$ cat src/rtl/counting_sched_if.sv
// Bundle between symbol producers / result consumer and counting_sched.
//   master: producer side (drives en, req_valid, req_num, clr, rd_sel)
//   slave : scheduler side (drives req_ready, out_*, rd_cnt)
interface counting_sched_if #(
    parameter int unsigned N_REQ = 4,
    parameter int unsigned CNT_W = 8
);
    localparam int unsigned ID_W = $clog2(N_REQ);

    logic                 en;
    logic [N_REQ-1:0]     req_valid;
    logic [2*N_REQ-1:0]   req_num;
    logic [N_REQ-1:0]     req_ready;
    logic [N_REQ-1:0]     clr;
    logic                 out_valid;
    logic [ID_W-1:0]      out_id;
    logic [1:0]           out_state;
    logic                 out_match;
    logic [ID_W-1:0]      rd_sel;
    logic [CNT_W-1:0]     rd_cnt;

    modport master (
        output en, req_valid, req_num, clr, rd_sel,
        input  req_ready, out_valid, out_id, out_state, out_match, rd_cnt
    );

    modport slave (
        input  en, req_valid, req_num, clr, rd_sel,
        output req_ready, out_valid, out_id, out_state, out_match, rd_cnt
    );
endinterface

$ cat src/rtl/counting_sched.sv
// Round-robin scheduler time-sharing one 1,2,3 pattern detector across
// N_REQ symbol streams, with a saved detector context and a saturating
// match counter per stream.
//   clk, rst_n : clock, async active-low reset
//   bus.en, req_valid, req_num, clr : per-requester offers and clears
//   bus.req_ready                   : combinational one-hot grant
//   bus.out_valid/id/state/match    : registered result of last accept
//   bus.rd_sel / rd_cnt             : combinational counter read port
module counting_sched #(
    parameter int unsigned N_REQ = 4,
    parameter int unsigned CNT_W = 8
) (
    input  logic            clk,
    input  logic            rst_n,
    counting_sched_if.slave bus
);
    localparam int unsigned ID_W = $clog2(N_REQ);
    localparam logic [CNT_W-1:0] CNT_MAX = '1;

    typedef enum logic [1:0] {
        S0 = 2'b00,
        S1 = 2'b01,
        S2 = 2'b10,
        S3 = 2'b11
    } det_state_e;

    // Pattern detector transition for one symbol
    function automatic det_state_e det_next(input det_state_e s, input logic [1:0] n);
        det_state_e nx;
        nx = S0;
        case (s)
            S0:      nx = (n == 2'd1) ? S1 : S0;
            S1:      nx = (n == 2'd2) ? S2 : ((n == 2'd1) ? S1 : S0);
            S2:      nx = (n == 2'd3) ? S3 : ((n == 2'd1) ? S1 : S2);
            default: nx = (n == 2'd3) ? S3 : ((n == 2'd1) ? S1 : S0);
        endcase
        return nx;
    endfunction

    det_state_e       ctx_q [N_REQ];
    det_state_e       ctx_d [N_REQ];
    logic [CNT_W-1:0] cnt_q [N_REQ];
    logic [CNT_W-1:0] cnt_d [N_REQ];
    logic [ID_W-1:0]  ptr_q, ptr_d;

    logic             out_valid_q, out_valid_d;
    logic [ID_W-1:0]  out_id_q, out_id_d;
    det_state_e       out_state_q, out_state_d;
    logic             out_match_q, out_match_d;

    logic [N_REQ-1:0] elig;
    logic [N_REQ-1:0] grant;
    logic             gnt_any;
    logic [ID_W-1:0]  gnt_id;
    logic [1:0]       gnt_num;
    det_state_e       gnt_next;
    int unsigned      idx;

    // Rotating priority search starting at ptr; cleared requesters are skipped
    always_comb begin
        elig    = bus.req_valid & ~bus.clr & {N_REQ{bus.en}};
        grant   = '0;
        gnt_any = 1'b0;
        gnt_id  = '0;
        idx     = 0;
        for (int unsigned k = 0; k < N_REQ; k++) begin
            idx = (32'(ptr_q) + k) % N_REQ;
            if (!gnt_any && elig[ID_W'(idx)]) begin
                gnt_any = 1'b1;
                gnt_id  = ID_W'(idx);
            end
        end
        if (gnt_any) begin
            grant[gnt_id] = 1'b1;
        end
        gnt_num  = bus.req_num[{gnt_id, 1'b0} +: 2];
        gnt_next = det_next(ctx_q[gnt_id], gnt_num);
    end

    // Next-state for contexts, counters, pointer and result port
    always_comb begin
        for (int unsigned i = 0; i < N_REQ; i++) begin
            ctx_d[i] = ctx_q[i];
            cnt_d[i] = cnt_q[i];
        end
        ptr_d       = ptr_q;
        out_valid_d = 1'b0;
        out_id_d    = out_id_q;
        out_state_d = out_state_q;
        out_match_d = out_match_q;

        for (int unsigned i = 0; i < N_REQ; i++) begin
            if (bus.clr[i]) begin
                ctx_d[i] = S0;
                cnt_d[i] = '0;
            end
        end

        // A granted requester is never being cleared, so no overlap with the loop above
        if (gnt_any) begin
            ctx_d[gnt_id] = gnt_next;
            if (gnt_next == S3 && cnt_q[gnt_id] != CNT_MAX) begin
                cnt_d[gnt_id] = cnt_q[gnt_id] + CNT_W'(1);
            end
            ptr_d       = (32'(gnt_id) == N_REQ - 1) ? '0 : gnt_id + ID_W'(1);
            out_valid_d = 1'b1;
            out_id_d    = gnt_id;
            out_state_d = gnt_next;
            out_match_d = (gnt_next == S3);
        end
    end

    always_ff @(posedge clk or negedge rst_n) begin
        if (!rst_n) begin
            for (int unsigned i = 0; i < N_REQ; i++) begin
                ctx_q[i] <= S0;
                cnt_q[i] <= '0;
            end
            ptr_q       <= '0;
            out_valid_q <= 1'b0;
            out_id_q    <= '0;
            out_state_q <= S0;
            out_match_q <= 1'b0;
        end else begin
            for (int unsigned i = 0; i < N_REQ; i++) begin
                ctx_q[i] <= ctx_d[i];
                cnt_q[i] <= cnt_d[i];
            end
            ptr_q       <= ptr_d;
            out_valid_q <= out_valid_d;
            out_id_q    <= out_id_d;
            out_state_q <= out_state_d;
            out_match_q <= out_match_d;
        end
    end

    assign bus.req_ready = grant;
    assign bus.out_valid = out_valid_q;
    assign bus.out_id    = out_id_q;
    assign bus.out_state = out_state_q;
    assign bus.out_match = out_match_q;
    assign bus.rd_cnt    = (32'(bus.rd_sel) < N_REQ) ? cnt_q[bus.rd_sel] : '0;

endmodule

$ cat src/flat_wrapper.sv
// flat-port wrapper written by rule: the top's interface ports become plain ports
module counting_sched_flat 
#(
    parameter int unsigned N_REQ = 4,
    parameter int unsigned CNT_W = 8
)
  (clk, rst_n, bus_en, bus_req_valid, bus_req_num, bus_clr, bus_rd_sel, bus_req_ready, bus_out_valid, bus_out_id, bus_out_state, bus_out_match, bus_rd_cnt);
  counting_sched_if #(.N_REQ(N_REQ), .CNT_W(CNT_W)) bus_i ();
  input  logic clk;
  input  logic rst_n;
  input wire logic [$bits(bus_i.en)-1:0] bus_en;
  input wire logic [$bits(bus_i.req_valid)-1:0] bus_req_valid;
  input wire logic [$bits(bus_i.req_num)-1:0] bus_req_num;
  input wire logic [$bits(bus_i.clr)-1:0] bus_clr;
  input wire logic [$bits(bus_i.rd_sel)-1:0] bus_rd_sel;
  output wire logic [$bits(bus_i.req_ready)-1:0] bus_req_ready;
  output wire logic [$bits(bus_i.out_valid)-1:0] bus_out_valid;
  output wire logic [$bits(bus_i.out_id)-1:0] bus_out_id;
  output wire logic [$bits(bus_i.out_state)-1:0] bus_out_state;
  output wire logic [$bits(bus_i.out_match)-1:0] bus_out_match;
  output wire logic [$bits(bus_i.rd_cnt)-1:0] bus_rd_cnt;
  assign bus_i.en = bus_en;
  assign bus_i.req_valid = bus_req_valid;
  assign bus_i.req_num = bus_req_num;
  assign bus_i.clr = bus_clr;
  assign bus_i.rd_sel = bus_rd_sel;
  assign bus_req_ready = bus_i.req_ready;
  assign bus_out_valid = bus_i.out_valid;
  assign bus_out_id = bus_i.out_id;
  assign bus_out_state = bus_i.out_state;
  assign bus_out_match = bus_i.out_match;
  assign bus_rd_cnt = bus_i.rd_cnt;
  counting_sched #(.N_REQ(N_REQ), .CNT_W(CNT_W)) u_core (.clk(clk), .rst_n(rst_n), .bus(bus_i));
endmodule
$ cat config.mk
export PLATFORM = asap7
export DESIGN_NAME = counting_sched_flat
export DESIGN_NICKNAME = d
export VERILOG_FILES = /design/src/rtl/counting_sched_if.sv /design/src/rtl/counting_sched.sv /design/src/flat_wrapper.sv
export SDC_FILE = /design/constraint.sdc
export NUM_CORES = 1
export LEC_CHECK = 0
export BUFFER_PORTS_ARGS = -buffer_cell BUFx3_ASAP7_75t_R
export CAP_MARGIN = 20
export CORE_ASPECT_RATIO = 1.1
export CORE_MARGIN = 1.5
export CORE_UTILIZATION = 65
export CORNER = TC
export DETAILED_ROUTE_END_ITERATION = 10
export HOLD_SLACK_MARGIN = 12.0
export PLACE_DENSITY = 0.85
export SETUP_SLACK_MARGIN = 5.0
export SLEW_MARGIN = 0
export SYNTH_ARGS = -nofsm -noshare
export SYNTH_HDL_FRONTEND = slang
export SYNTH_SLANG_ARGS = --single-unit
$ cat constraint.sdc
# times in ps, capacitances in fF
create_clock -name clk -period 1330 [get_ports clk]
set_input_delay 133 -clock clk [delete_from_list [all_inputs] [get_ports clk]]
set_output_delay 133 -clock clk [all_outputs]
set_load 5 [all_outputs]
==> metrics.txt, run 1 <==
critical setup path kind=primary input to primary output; Routed Wire Length=1.18 mm; post-CTS setup buffers=0; first-pass GRT wire length=1.86 mm; Async SR Flop Fraction=100%; CP max stage delay=97 ps; GRT overflow=0; post_cts resized=0; commonest non-fill, non-tap cell in the layout=AO21x1; final core occ=73.1%; Max VDD drop=1.04 mV; PD cells=3470 mW/mm2; Leakage=41.5 nW; Synth area leader=DFFASRHQNx1; critical path's slowest cell=NAND2x1; Setup Skew=7.28 ps; GRT Util Overall=9.85%; ANT nets after route=0; period utilisation layout=52.7%; M2 wire length=421 um; Core Region=78.3 um2; maximum buffer depth of the clock tree=2; clock latency on the worst-skew pair=58 ps; Max-slew headroom=27.5%; CTS tree=built; Die Wd=11.6 um; final count of pins violating max slew=0; Worst-path clk slew=46 ps; WL/cell=2.17 um; Yosys warnings=1; n_diodes=0; RD Place Congestion=0.562; layout cell share with drive strength beyond 1=24.5%; Max H-tree Level=2; hold crit path type=flop to flop; Initial Util=67.4%; Sink Count=48; post-synthesis sequential area ratio=34.5%; clock tree root buffer cell=BUFx2; DP HPWL=857 um; largest net degree at the start of global routing=49; Die Span Y=12.5 um; I/O pin total=39; final hold vios=0; setup tns final=0 ps; CP Data Arrival Time=568 ps; Tmin final=701 ps; status=complete, no violations; cts hold-fix bufs=0; initial DRC count=180; Cells after Synth=420; CP Launch Type=primary input; worst slew pin tran=232 ps; maxcap violations=0; Initial DRT Pass Iterations=4; Final Power=0.000198 W; Critical Path End Type=primary output; Row Count=34; Fmax=1430 MHz; routed via count=4250; dominant synthesized flop cell=DFFASRHQNx1; # port buffers=38; M4 WL post-DR=151 um; WP data required=1197 ps; vias in the first global route=3701; Yosys cell types=36; Area growth syn-to-layout=8.39%; top cell type's share of synthesized area=34.5%; Num CTS Buffers=5; netlist area before placement=52.8 um2; Syn Area/Cell=0.126 um2; Nets=497; setup violators final=0; FF+latch count, synth=48; routed length on M3=571 um; most frequent cells in the layout=AO21x1, DFFASRHQNx1, TIEHIx1; CP max FO=33; RSZ-0062 raised after global routing=no; dominant cells by area after synthesis=DFFASRHQNx1, AO21x1, OA211x2, NOR2x1, AND4x1; routed vias/inst=7.80; final routed DRC violation total=0; CP cell instances=BUFx3 -> INVx1 -> AND3x1 -> OA21x2 -> OAI21x1 -> NAND2x1 -> AND3x1 -> BUFx3; die area=144 um2
-- area by class of cell --
| cell class | count | area (um2) |
|---|---|---|
| inverter | 48 | 2.14 |
| multi-input combinational | 287 | 28.8 |
| sequential | 48 | 18.2 |
| tie | 48 | 2.10 |
| clock buffer | 7 | 0.612 |
| fill | 436 | 21.1 |
| tap | 68 | 1.98 |
| clock inverter | 1 | 0.0875 |
| timing repair buffer | 38 | 3.32 |
-- per-stage QoR --
step | cell area (um2) | hold slack, ps | setup WS (ps) | std cells
2_1_floorplan | 54.9 | 55.2 | 721 | 467
3_3_place_gp | 56.5 | 57.0 | 613 | 537
6_report | 57.2 | 55.7 | 629 | 545
3_5_place_dp | 56.5 | 57.2 | 598 | 537
4_1_cts | 57.2 | 55.9 | 640 | 545
5_1_grt | 57.2 | 58.4 | 611 | 545
-- flip-flops by register name (all words and copies together) (netlist names) --
register              count
u_core.bus.out_state      2
u_core.bus.out_id         2
u_core.bus.out_valid      1
u_core.bus.out_match      1
u_core.ctx_q              8
u_core.cnt_q             32
u_core.ptr_q              2
-- final timing paths --
| check | start | endpoint | slack, ps | cells after the start |
|---|---|---|---|---|
| max | bus_clr[2] | bus_req_ready[0] | 629 | 8 |
| min | u_core.bus.out_id[0] | u_core.bus.out_id[0] | 56 | 1 |
| max reg2reg | u_core.ptr_q[0] | u_core.cnt_q[29] | 665 | 10 |
| min reg2reg | u_core.bus.out_id[0] | u_core.bus.out_id[0] | 56 | 1 |
| max in group asynchronous | rst_n | u_core.cnt_q[10] | 1202 | 1 |
| min in group asynchronous | rst_n | u_core.bus.out_state[1] | 87 | 1 |
-- Yosys cell counts (4+ instances only) --
| cell | number |
|---|---|
| AND2x2 | 7 |
| AND4x1 | 25 |
| OR2x2 | 5 |
| OR4x1 | 15 |
| NAND2x2 | 4 |
| DFFASRHQNx1 | 48 |
| OR3x1 | 17 |
| OA21x2 | 17 |
| NOR2x1 | 35 |
| OA211x2 | 28 |
| AND3x1 | 28 |
| NAND2x1 | 14 |
| AO32x1 | 7 |
| INVx1 | 46 |
| BUFx6f | 7 |
| OAI21x1 | 10 |
| BUFx2 | 23 |
| AO21x1 | 55 |
-- kinds of logic (layout without fill, tap and decap cells) --
group	after synthesis	count (layout)	synth area share, %
AO/OA/AOI/OAI	130	130	26.0
flip-flops	48	48	34.5
AND/OR/NAND/NOR	153	153	27.3
other	1	48	0.0828
buffers and inverters	84	94	10.9
XOR/XNOR	4	4	1.21
-- worst max-delay path, delay by kind of cell --
family	cells	cell delay [ps]
simple gates	3	221
compound gates	2	102
buf+inv	3	99
-- power by group --
group | leakage, nW | switching, W | total (W) | internal, W
registers | 7.06 | 0.00000767 | 0.0000472 | 0.0000395
logic | 33.7 | 0.0000783 | 0.000130 | 0.0000517
clock network | 0.750 | 0.0000137 | 0.0000212 | 0.00000746
total | 41.5 | 0.0000997 | 0.000198 | 0.0000986
-- routing by layer --
metal,track usage (%),part of all wire (%)
M2,24.3,36
M3,19.4,48
M4,1.93,13
M5,2.25,3.2
M6,0,0
M7,0,0
No activity file was read; power rests on OpenSTA's default activity.
==> run 2: changes to the inputs <==
--- a/config.mk
+++ b/config.mk
@@ -9,11 +9,11 @@
 export CAP_MARGIN = 20
 export CORE_ASPECT_RATIO = 1.1
 export CORE_MARGIN = 1.5
-export CORE_UTILIZATION = 65
+export CORE_UTILIZATION = 60
 export CORNER = TC
 export DETAILED_ROUTE_END_ITERATION = 10
 export HOLD_SLACK_MARGIN = 12.0
-export PLACE_DENSITY = 0.85
+export PLACE_DENSITY = 0.79
 export SETUP_SLACK_MARGIN = 5.0
 export SLEW_MARGIN = 0
 export SYNTH_ARGS = -nofsm -noshare
==> constraint.sdc (replaced) <==
# times in ps, capacitances in fF
create_clock -name clk -period 650 [get_ports clk]
set_input_delay 65 -clock clk [delete_from_list [all_inputs] [get_ports clk]]
set_output_delay 65 -clock clk [all_outputs]
set_load 5 [all_outputs]
==> run 2 against run 1 <==
Via count increased by 1.6%. Non-clock buffer count grew 8. Sequential cell count unchanged. Final cell count is 2.2% higher. Global-route usage is 0.20 points lower. Wire length is 3.0% higher. Worst hold slack worse by 37 ps. Clock power is 100% higher. Clock skew down 0.37 ps. Critical endpoint is now u_core.cnt_q[17]. Highest routed layer unchanged.
==> metrics.txt, run 2 (same netlist as run 1, synthesis figures left out) <==
register area=18.2 um2; WL/cell=2.19 um; GRT Util Overall=9.65%; final count of pins violating max slew=0; Nets=505; Leakage=42.7 nW; n_diodes=0; maxcap violations=0; RSZ-0062 raised after global routing=no; max FFs per register=32; first-pass GRT wire length=1.91 mm; RD Place Congestion=0.554; Fmax=1700 MHz; hold crit path type=primary input to asynchronous set/reset pin; Die Wd=11.9 um; Sink Count=48; Clock Power Share=10.5%; Area growth syn-to-layout=10.0%; routed vias/inst=7.76; setup tns final=0 ps; WP data required=704 ps; final routed DRC violation total=0; initial DRC count=118; clock latency on the worst-skew pair=57 ps; routed via count=4320; Net Sw Frac=49.4%; Max H-tree Level=2; setup violators final=0; ANT nets after route=0; I/O pin total=39; Routed Wire Length=1.22 mm; CP max FO=27; Row Count=36; Num CTS Buffers=5; Placement Cell Area=57.4 um2; final instance area=58.1 um2; # port buffers=38; status=complete, no violations; Worst-path clk slew=44 ps; CP Launch Type=flop; vias in the first global route=3842; Max VDD drop=3.04 mV; Setup Skew=6.92 ps; commonest non-fill, non-tap cell in the layout=AO21x1; Final Power=0.000412 W; Reg with most FFs=u_core.cnt_q; DP HPWL=847 um; footprint of the multi-input gates=28.8 um2; layout cell share with drive strength beyond 1=25.8%; Initial DRT Pass Iterations=4; Core Region=86.6 um2; Seq pwr share=22.9%; period utilisation layout=90.4%; maximum buffer depth of the clock tree=2; critical setup path kind=flop to flop; Place WS=54.8 ps; worst slew pin tran=155 ps; CP Data Arrival Time=642 ps; cts hold-fix bufs=0; Critical Path End Type=flop; slack of the critical path=62.5 ps; Tmin final=588 ps; post_cts resized=0; PD cells=7100 mW/mm2; Die Span Y=12.8 um; combinational cell fraction of total power=66.6%; Net Sw Power=0.000204 W; Pint=0.000209 W; CTS tree=built; Max-slew headroom=51.7%; Largest regs=u_core.cnt_q (32), u_core.ctx_q (8); largest net degree at the start of global routing=49; Initial Util=61.0%; GRT overflow=0; worst hold slack=19.2 ps; post-CTS setup buffers=0; number of fill cells=507; final hold vios=0; die area=153 um2; clock tree root buffer cell=BUFx2; most frequent cells in the layout=AO21x1, DFFASRHQNx1, TIEHIx1
-- run 2: changes by cell type in the layout (fill, tap and decap cells not counted), sizes merged --
cell	before	now
INV	49	48
BUF	45	54
-- run 2: power by group through the flow --
stage | clock [W] | sequential, W | combinational (W)
5_1_grt | 0.0000458 | 0.0000954 | 0.000284
4_1_cts | 0.0000433 | 0.0000942 | 0.000272
3_5_place_dp | 0 | 0.0000967 | 0.000271
6_report | 0.0000432 | 0.0000944 | 0.000275
3_3_place_gp | 0 | 0.0000964 | 0.000269
2_1_floorplan | 0 | 0.0000942 | 0.000251
-- run 2: critical path, stage by stage (launching register included) --
cell and delay, ps:
DFFASRHQNx1 75, AND2x4 28, AO33x2 39, AO221x1 49
OR2x2 59, OA211x2 56, OR4x1 52, OR4x1 57
OA21x2 71, BUFx3 46, AND3x1 21, AO21x1 24
-- run 2: per-stage QoR --
step | utilization (%) | instances
after floorplan | - | 467
after global placement | 66.3 | 549
after detailed placement | 66.3 | 549
after CTS | 67.1 | 557
after global routing | 67.1 | 557
final | 67.1 | 557
-- run 2: path summary, 6_finish.rpt --
check	start	end	slack (ps)	cells past startpoint
min	rst_n	u_core.cnt_q[10]	19	1
max reg2reg	u_core.ptr_q[0]	u_core.cnt_q[17]	62	11
max	u_core.ptr_q[0]	u_core.cnt_q[17]	62	11
min in group clk	bus_clr[3]	u_core.cnt_q[1]	42	3
min reg2reg	u_core.bus.out_id[0]	u_core.bus.out_id[0]	56	1
max in group asynchronous	rst_n	u_core.cnt_q[23]	587	1
-- run 2: routing by layer --
| metal | track usage (%) | up-vias | wire length [um] |
|---|---|---|---|
| M1 | - | 1567 | - |
| M2 | 23.1 | 2338 | 416 |
| M3 | 20.2 | 377 | 608 |
| M4 | 1.49 | 38 | 163 |
| M5 | 2.03 | 0 | 30 |
| M6 | 0 | 0 | 0 |
| M7 | 0 | - | 0 |
-- run 2: area by class of cell --
cell class / count / share of cell area (%)
tie cells: 48 / 3.61
repair buffers: 46 / 7.03
clock buffers: 8 / 1.18
inverters: 48 / 3.69
flip-flops and latches: 48 / 31.3
well taps: 72 / 3.61
multi-input cells: 287 / 49.6
==> run 3: changes to the inputs <==
--- a/config.mk
+++ b/config.mk
@@ -12,7 +12,9 @@
 export CORE_UTILIZATION = 60
 export CORNER = TC
 export DETAILED_ROUTE_END_ITERATION = 10
+export GPL_TIMING_DRIVEN = 0
 export HOLD_SLACK_MARGIN = 12.0
+export MAX_ROUTING_LAYER = M5
 export PLACE_DENSITY = 0.79
 export SETUP_SLACK_MARGIN = 5.0
 export SLEW_MARGIN = 0
==> run 3 against run 2 <==
Sequential share of layout area down 1.2 points. Sequential power barely moved. Non-clock buffer count rose by 22. Final cell count up 3.9%. Clock skew up 1.0 ps. Cell area is 4.1% higher. Combinational power is 11% higher. Largest cell class unchanged. Largest power group unchanged.
==> metrics.txt, run 3 (same netlist as run 1, synthesis figures left out) <==
# port buffers=32; Row Count=36; RR Startpoint=u_core.ptr_q[1]; max FFs per register=32; Reg with most FFs=u_core.cnt_q; Initial Util=61.0%; setup violators final=0; routed via count=4444; Critical Path End Type=primary output; Worst-path clk slew=46 ps; worst slew pin tran=150 ps; hold crit path type=primary input to asynchronous set/reset pin; WP data required=585 ps; Initial DRT Pass Iterations=4; footprint of the multi-input gates=28.8 um2; R2R cell count=13; Die Span Y=12.8 um; Layout Cells excl Fill=579; Max VDD drop=2.18 mV; post_cts resized=0; clock latency on the worst-skew pair=58 ps; CP startpoint=u_core.ptr_q[0]; Leakage=46.6 nW; most frequent cells in the layout=AO21x1, DFFASRHQNx1, TIEHIx1; cts hold-fix bufs=0; worst hold slack=20.8 ps; Die Wd=11.9 um; clock tree root buffer cell=BUFx2; RSZ-0062 raised after global routing=no; initial DRC count=127; Fmax=1630 MHz; I/O pin total=39; largest net degree at the start of global routing=49; WL/cell=2.34 um; Largest regs=u_core.cnt_q (32), u_core.ctx_q (8); Max-slew headroom=53.0%; ANT nets after route=0; maximum buffer depth of the clock tree=2; Routed Wire Length=1.35 mm; DP HPWL=943 um; Max H-tree Level=2; vias in the first global route=3947; register area=18.2 um2; number of fill cells=496; RD Place Congestion=0.638; first-pass GRT wire length=2.08 mm; GRT overflow=0; CP Data Arrival Time=547 ps; status=complete, no violations; die area=153 um2; routed vias/inst=7.68; critical setup path kind=flop to primary output; CP Launch Type=flop; Sink Count=48; final count of pins violating max slew=0; commonest non-fill, non-tap cell in the layout=AO21x1; Placed Cells=571; Core Region=86.6 um2; post-CTS setup buffers=0; period utilisation layout=94.2%; layout cell share with drive strength beyond 1=29.0%; n_diodes=0; Setup Skew=7.92 ps; Tmin final=612 ps; Nets=527; maxcap violations=0; CTS tree=built; PD cells=7320 mW/mm2; final routed DRC violation total=0; Num CTS Buffers=5; setup tns final=0 ps; CP max FO=10; GRT Util Overall=14.0%; Area growth syn-to-layout=14.5%; reg-to-reg endpoint=u_core.cnt_q[31]; final hold vios=0; reg2reg setup slack=95 ps
run 3: report_power, final:
| part | switching, W | internal (W) | leakage [nW] |
|---|---|---|---|
| Clock | 0.0000281 | 0.0000164 | 0.793 |
| Sequential | 0.0000134 | 0.0000808 | 7.06 |
| Combinational | 0.000174 | 0.000130 | 38.8 |
| Total | 0.000215 | 0.000227 | 46.6 |
run 3: how the worst max path moves through the flow:
stage,cells after the start,endpoint
global route,11,bus_req_ready[0]
CTS,11,bus_req_ready[0]
finish,11,bus_req_ready[0]
detailed placement,14,u_core.cnt_q[31]
global placement,14,u_core.cnt_q[31]
floorplan,16,u_core.cnt_q[31]
run 3: stage by stage:
| stage | util (%) | total power [W] | worst slack, ps | area, um2 |
|---|---|---|---|---|
| after detailed placement | 69.0 | 0.000395 | 71.2 | 59.8 |
| after global placement | 69.0 | 0.000391 | 71.1 | 59.8 |
| after floorplan | - | 0.000345 | 134 | 54.9 |
| after global routing | 69.8 | 0.000455 | 22.5 | 60.5 |
| after CTS | 69.8 | 0.000438 | 47.8 | 60.5 |
| final | 69.8 | 0.000442 | 38.0 | 60.5 |
run 3: critical path: stages, from the launching register on:
cell and delay, ps:
DFFASRHQNx1 69, BUFx6f 25, INVx1 20, AND4x1 35, AOI211x1 25, OA21x2 40
BUFx2 38, BUFx2 40, NAND2x1 50, AND3x1 60, BUFx2 46, BUFx3 32
run 3: per-layer routing:
layer | wire length (um) | global-route usage [%] | vias up
M1 | - | - | 1611
M2 | 469 | 26.6 | 2400
M3 | 674 | 21.7 | 399
M4 | 179 | 2.16 | 34
M5 | 30 | 2.03 | 0
M6 | 0 | - | 0
M7 | 0 | - | -
run 3: area by class of cell:
type                       instances  share of cell area, %
tie                               48                   3.47
tap                               72                   3.47
buffer                            36                   6.00
multi-input combinational        287                   47.6
timing repair buffer              32                   4.63
inverter                          48                   3.54
sequential                        48                   30.1
clock buffer                       7                   1.06
clock inverter                     1                  0.121
